## config.mk

```make
export PLATFORM = ihp-sg13g2
export DESIGN_NAME = fetch_prefetch
export DESIGN_NICKNAME = d
export VERILOG_FILES = /design/src/rtl/fetch_prefetch.sv
export SDC_FILE = /design/constraint.sdc
export NUM_CORES = 1
export LEC_CHECK = 0
export BUFFER_PORTS_ARGS = -buffer_cell sg13g2_buf_2
export CAP_MARGIN = 10
export CORE_UTILIZATION = 45
export CTS_BUF_LIST = sg13g2_buf_2
export CTS_CLUSTER_SIZE = 5
export DETAILED_ROUTE_END_ITERATION = 7
export PLACE_DENSITY = 0.66
export SLEW_MARGIN = 20
export SYNTH_ARGS = -nofsm -noshare
export SYNTH_HDL_FRONTEND = slang
export SYNTH_SLANG_ARGS = --single-unit
```

## constraint.sdc

```tcl
create_clock -name clk -period 5.61 [get_ports clk]
set_input_delay 0.561 -clock clk [delete_from_list [all_inputs] [get_ports clk]]
set_output_delay 0.561 -clock clk [all_outputs]
set_load 0.02 [all_outputs]
```

## src/rtl/fetch_prefetch.sv

```systemverilog
// rtl/fetch_prefetch.sv - instruction fetch stage with prefetch FIFO, redirect and back-pressure
module fetch_prefetch #(
    parameter int              XLEN      = 32,
    parameter int              IMEM_AW   = 6,
    parameter logic [XLEN-1:0] RESET_PC  = '0,
    parameter int              BUF_DEPTH = 2
) (
    input  logic               clk,
    input  logic               reset,
    output logic               imem_req,
    output logic [IMEM_AW-1:0] imem_addr,
    input  logic [XLEN-1:0]    imem_rdata,
    input  logic               redirect_valid,
    input  logic [XLEN-1:0]    redirect_pc,
    output logic               inst_valid,
    input  logic               inst_ready,
    output logic [XLEN-1:0]    inst_pc,
    output logic [XLEN-1:0]    inst_code
);

    localparam int PW = $clog2(BUF_DEPTH);
    localparam int CW = PW + 1;
    localparam logic [CW:0] DEPTH = (CW+1)'(BUF_DEPTH);

    logic [XLEN-1:0] fpc;
    logic [XLEN-1:0] inflight_pc;
    logic            inflight;
    logic [CW-1:0]   count;
    logic [PW-1:0]   rd_ptr;
    logic [PW-1:0]   wr_ptr;
    logic [XLEN-1:0] pc_q   [BUF_DEPTH];
    logic [XLEN-1:0] inst_q [BUF_DEPTH];
    logic            pop;
    logic [CW:0]     credit;

    assign inst_valid = (count != '0);
    assign inst_pc    = pc_q[rd_ptr];
    assign inst_code  = inst_q[rd_ptr];
    assign imem_addr  = fpc[IMEM_AW+1:2];

    // A redirect discards the whole FIFO, so a concurrent handshake is not a pop.
    assign pop = inst_valid & inst_ready & ~redirect_valid;

    // Occupancy after this edge if we issue now; the in-flight word already owns a slot.
    assign credit   = {1'b0, count} + (CW+1)'(inflight) - (CW+1)'(pop);
    assign imem_req = ~reset & ~redirect_valid & (credit < DEPTH);

    always_ff @(posedge clk or posedge reset) begin
        if (reset) begin
            fpc         <= RESET_PC;
            inflight_pc <= '0;
            inflight    <= 1'b0;
            count       <= '0;
            rd_ptr      <= '0;
            wr_ptr      <= '0;
            for (int i = 0; i < BUF_DEPTH; i++) begin
                pc_q[i]   <= '0;
                inst_q[i] <= '0;
            end
        end else if (redirect_valid) begin
            fpc      <= {redirect_pc[XLEN-1:2], 2'b00};
            inflight <= 1'b0;
            count    <= '0;
            rd_ptr   <= '0;
            wr_ptr   <= '0;
        end else begin
            if (imem_req) begin
                inflight_pc <= fpc;
                fpc         <= fpc + XLEN'(4);
                inflight    <= 1'b1;
            end else begin
                inflight <= 1'b0;
            end
            if (inflight) begin
                pc_q[wr_ptr]   <= inflight_pc;
                inst_q[wr_ptr] <= imem_rdata;
                wr_ptr         <= wr_ptr + PW'(1);
            end
            if (pop) begin
                rd_ptr <= rd_ptr + PW'(1);
            end
            count <= count + CW'(inflight) - CW'(pop);
        end
    end

endmodule

```

==> impl_metrics.env <==
export IMPL_status="finished with violations"
export IMPL_violations="fanout limit"
export IMPL_power_share_clock_pct=13.8
export IMPL_core_um2=34670
export IMPL_drc=0
export IMPL_required_ps=5050
export IMPL_num_rows=49
export IMPL_dp_slack_ps=3295
export IMPL_cap_violations=0
export IMPL_syn_to_final_growth_pct=10.43
export IMPL_synthFlopType="dfrbpq_1"
export IMPL_seq_power_share_pct=69.0
export IMPL_place_congestion=0.5227
export IMPL_cp_arrival_ps=1710
export IMPL_dp_hpwl_mm=21.50
export IMPL_slowest_delay_ps=280
export IMPL_cts_tree="done"
export IMPL_cts_root_buf="buf_2"
export IMPL_finalPower_mw=3.434
export IMPL_worstMarginPinSlew_ps=379.9
export IMPL_htreeDepth=5
export IMPL_grt_pass1_vias=6212
export IMPL_cts_hold_buffers=0
export IMPL_skew_ps=17.67
export IMPL_p_leak_nw=1180
export IMPL_rsz0062_at_grt="false"
export IMPL_worst_setup_path_type="reg -> out"
export IMPL_maxSlewViolCount=0
export IMPL_die_area_um2=49570
export IMPL_synthesis_area_um2=15840
export IMPL_clock_path_buffers=3
export IMPL_metal2_length_mm=14.34
export IMPL_routed_wirelength_mm=28.11
export IMPL_wl_metal3_mm=13.07
export IMPL_fmax_mhz=440.6
export IMPL_switchingPower_mw=0.6896
export IMPL_diodes=0
export IMPL_drive_above_1_share_pct=21.94
export IMPL_internal_power_mw=2.744
export IMPL_synth_top_area_cell="dfrbpq_1"
export IMPL_synth_most_common_cell="mux2_1"
export IMPL_p_sw_share_pct=20.08
export IMPL_boundaryPins=140
export IMPL_crit_slowest_cell="buf_1"
export IMPL_pwr_share_comb_pct=17.2
export IMPL_die_h_um=222.6
export IMPL_postRouteAntennaNets=0
export IMPL_setup_tns_ps=0
export IMPL_ir_drop_mv=1.814
export IMPL_nFillCells=1885
export IMPL_drt_iter0_drc=223
export IMPL_relSlewSlack_pct=84.85
export IMPL_critPathLaunchType="flop"
export IMPL_grt_pass1_wl_mm=43.08
export IMPL_port_buffers=135
export IMPL_syn_avg_cell_area_um2=23.82
export IMPL_drt_pass1_iterations=4
export IMPL_vias=5699
export IMPL_synth_common_cells="mux2_1, dfrbpq_1, buf_1"
export IMPL_clock_sinks=189
export IMPL_vias_per_cell=6.513
export IMPL_wl_per_cell_um=32.12
export IMPL_hold_class="in -> reg"
export IMPL_num_tap_cells=0
export IMPL_clkTransAtPathRegs_ps=80
export IMPL_fin_crit_ps=2270
export IMPL_finalHoldViolCount=0
export IMPL_dr_wl_metal4_um=692
export IMPL_grt_antenna_before_repair=0
export IMPL_critPathMostFrequentCell="buf_1"
export IMPL_syn_inst=665
export IMPL_post_cts_setup_buffer_count=0
export IMPL_crit_family="buffers and inverters"
export IMPL_yosysTopAreaCellShare_pct=58.44
export IMPL_crit_chain="buf_1 -> buf_1 -> buf_1 -> mux2_1 -> buf_2"
export IMPL_cts_buffers=49
export IMPL_synth_seq_cells=189
export IMPL_clock_latency_ps=450
export IMPL_synth_area_leaders="dfrbpq_1, mux2_1, buf_1, xnor2_1, nand2_1"
export IMPL_holdWs_ps=265.7
export IMPL_initial_utilization_pct=45.69
export IMPL_cts_resized=0
export IMPL_track_usage_pct=7.529
export IMPL_synth_cell_types=35
export IMPL_power_density_nw_per_um2=196.3
export IMPL_die_x_um=222.6
export IMPL_yosysWarnings=1
export IMPL_worstPathMaxFanout=8
export IMPL_crit_path_end_kind="output pin"
export IMPL_top_layer="Metal4"
export IMPL_setup_viol=0
export IMPL_yosysSeqAreaShare_pct=58.44
export IMPL_overflow=0
export IMPL_worst_slack_ps=3340
export IMPL_nNetsFinal=942
export IMPL_grt_max_degree=17
export IMPL_path_buf_inv=4
export IMPL_drv_fanout=1
export IMPL_finalCritPeriodShare_pct=40.46
-- cells by family (layout without fill, tap and decap cells) --
logic type	Yosys count	count (layout)	synth area share (%)
AO/OA/AOI/OAI	40	40	2.496
XOR/XNOR	25	25	2.290
buffers and inverters	64	273	4.111
flip-flops	189	189	58.44
multiplexers	217	217	24.85
other	1	2	0.04581
AND/OR/NAND/NOR	129	129	7.765
-- per-stage QoR --
stage,area [um^2],cells,util [%]
global route,17500,875,50.46
global placement,17040,823,49.13
finish,17500,875,50.46
floorplan,15850,666,-
CTS,17500,875,50.46
detailed placement,17040,823,49.13
-- flip-flops by register name (all words and copies together) (netlist names) --
signal and count:
wr_ptr 1, rd_ptr 1, inst_q 64, fpc 30
inflight 1, count 2, pc_q 60, inflight_pc 30
-- cell usage in the layout (no fill, tap or decap), types with 4 or more instances in the layout --
master / Yosys / final
o21ai_1: 27 / 27
xnor2_1: 19 / 19
nand2b_1: 5 / 5
nand4_1: 9 / 9
nor3_1: 4 / 4
nand2_1: 36 / 36
a21oi_1: 4 / 4
dfrbpq_1: 189 / 189
nor2b_1: 6 / 6
xor2_1: 6 / 6
nand3_1: 20 / 20
a21o_1: 5 / 5
nor2_1: 12 / 12
buf_2: 6 / 184
nor4_1: 14 / 14
buf_1: 38 / 79
and2_1: 4 / 4
mux2_1: 217 / 217
inv_1: 7 / 10
-- tightest hold or removal path, stage by stage --
cell	delay (ps)
buf_2	60
nand2_1	40
o21ai_1	40
-- layout make-up --
class | count | area [um^2] | share of cell area [%]
flip-flops and latches | 189 | 9259 | 52.92
multi-input cells | 411 | 5926 | 33.87
repair buffers | 214 | 1798 | 10.28
clock buffers | 49 | 444.5 | 2.541
inverters | 7 | 38.10 | 0.2178
clock inverters | 3 | 16.33 | 0.09333
tie cells | 2 | 14.52 | 0.08296
-- power groups by stage --
stage          Clock [mW]  Combinational, mW  Sequential [mW]
4_1_cts             0.483              0.603             2.37
3_3_place_gp            0              0.587             2.39
6_report            0.475              0.590             2.37
2_1_floorplan           0              0.422             2.37
3_5_place_dp            0              0.596             2.41
5_1_grt             0.538              0.639             2.39
-- path summary, 6_finish.rpt --
check	start	end	slack (ps)	cells past startpoint
worst max-delay path	rd_ptr	inst_pc[27]	3340	5
worst min-delay path	redirect_pc[4]	fpc[4]	270	3
worst max register to register	inflight	inst_q[63]	3850	6
worst min register to register	inst_q[27]	inst_q[27]	320	1
max in group asynchronous	reset	inst_q[29]	3930	8
min in group asynchronous	reset	pc_q[7]	560	3
-- metal layers --
| metal | track usage (%) | up-vias |
|---|---|---|
| Metal3 | 12.50 | 100 |
| Metal5 | 0 | - |
| Metal4 | 0.1419 | 0 |
| Metal2 | 18.00 | 2691 |
| Metal1 | - | 2908 |
Note: power is estimated with default switching activity, not from simulation.
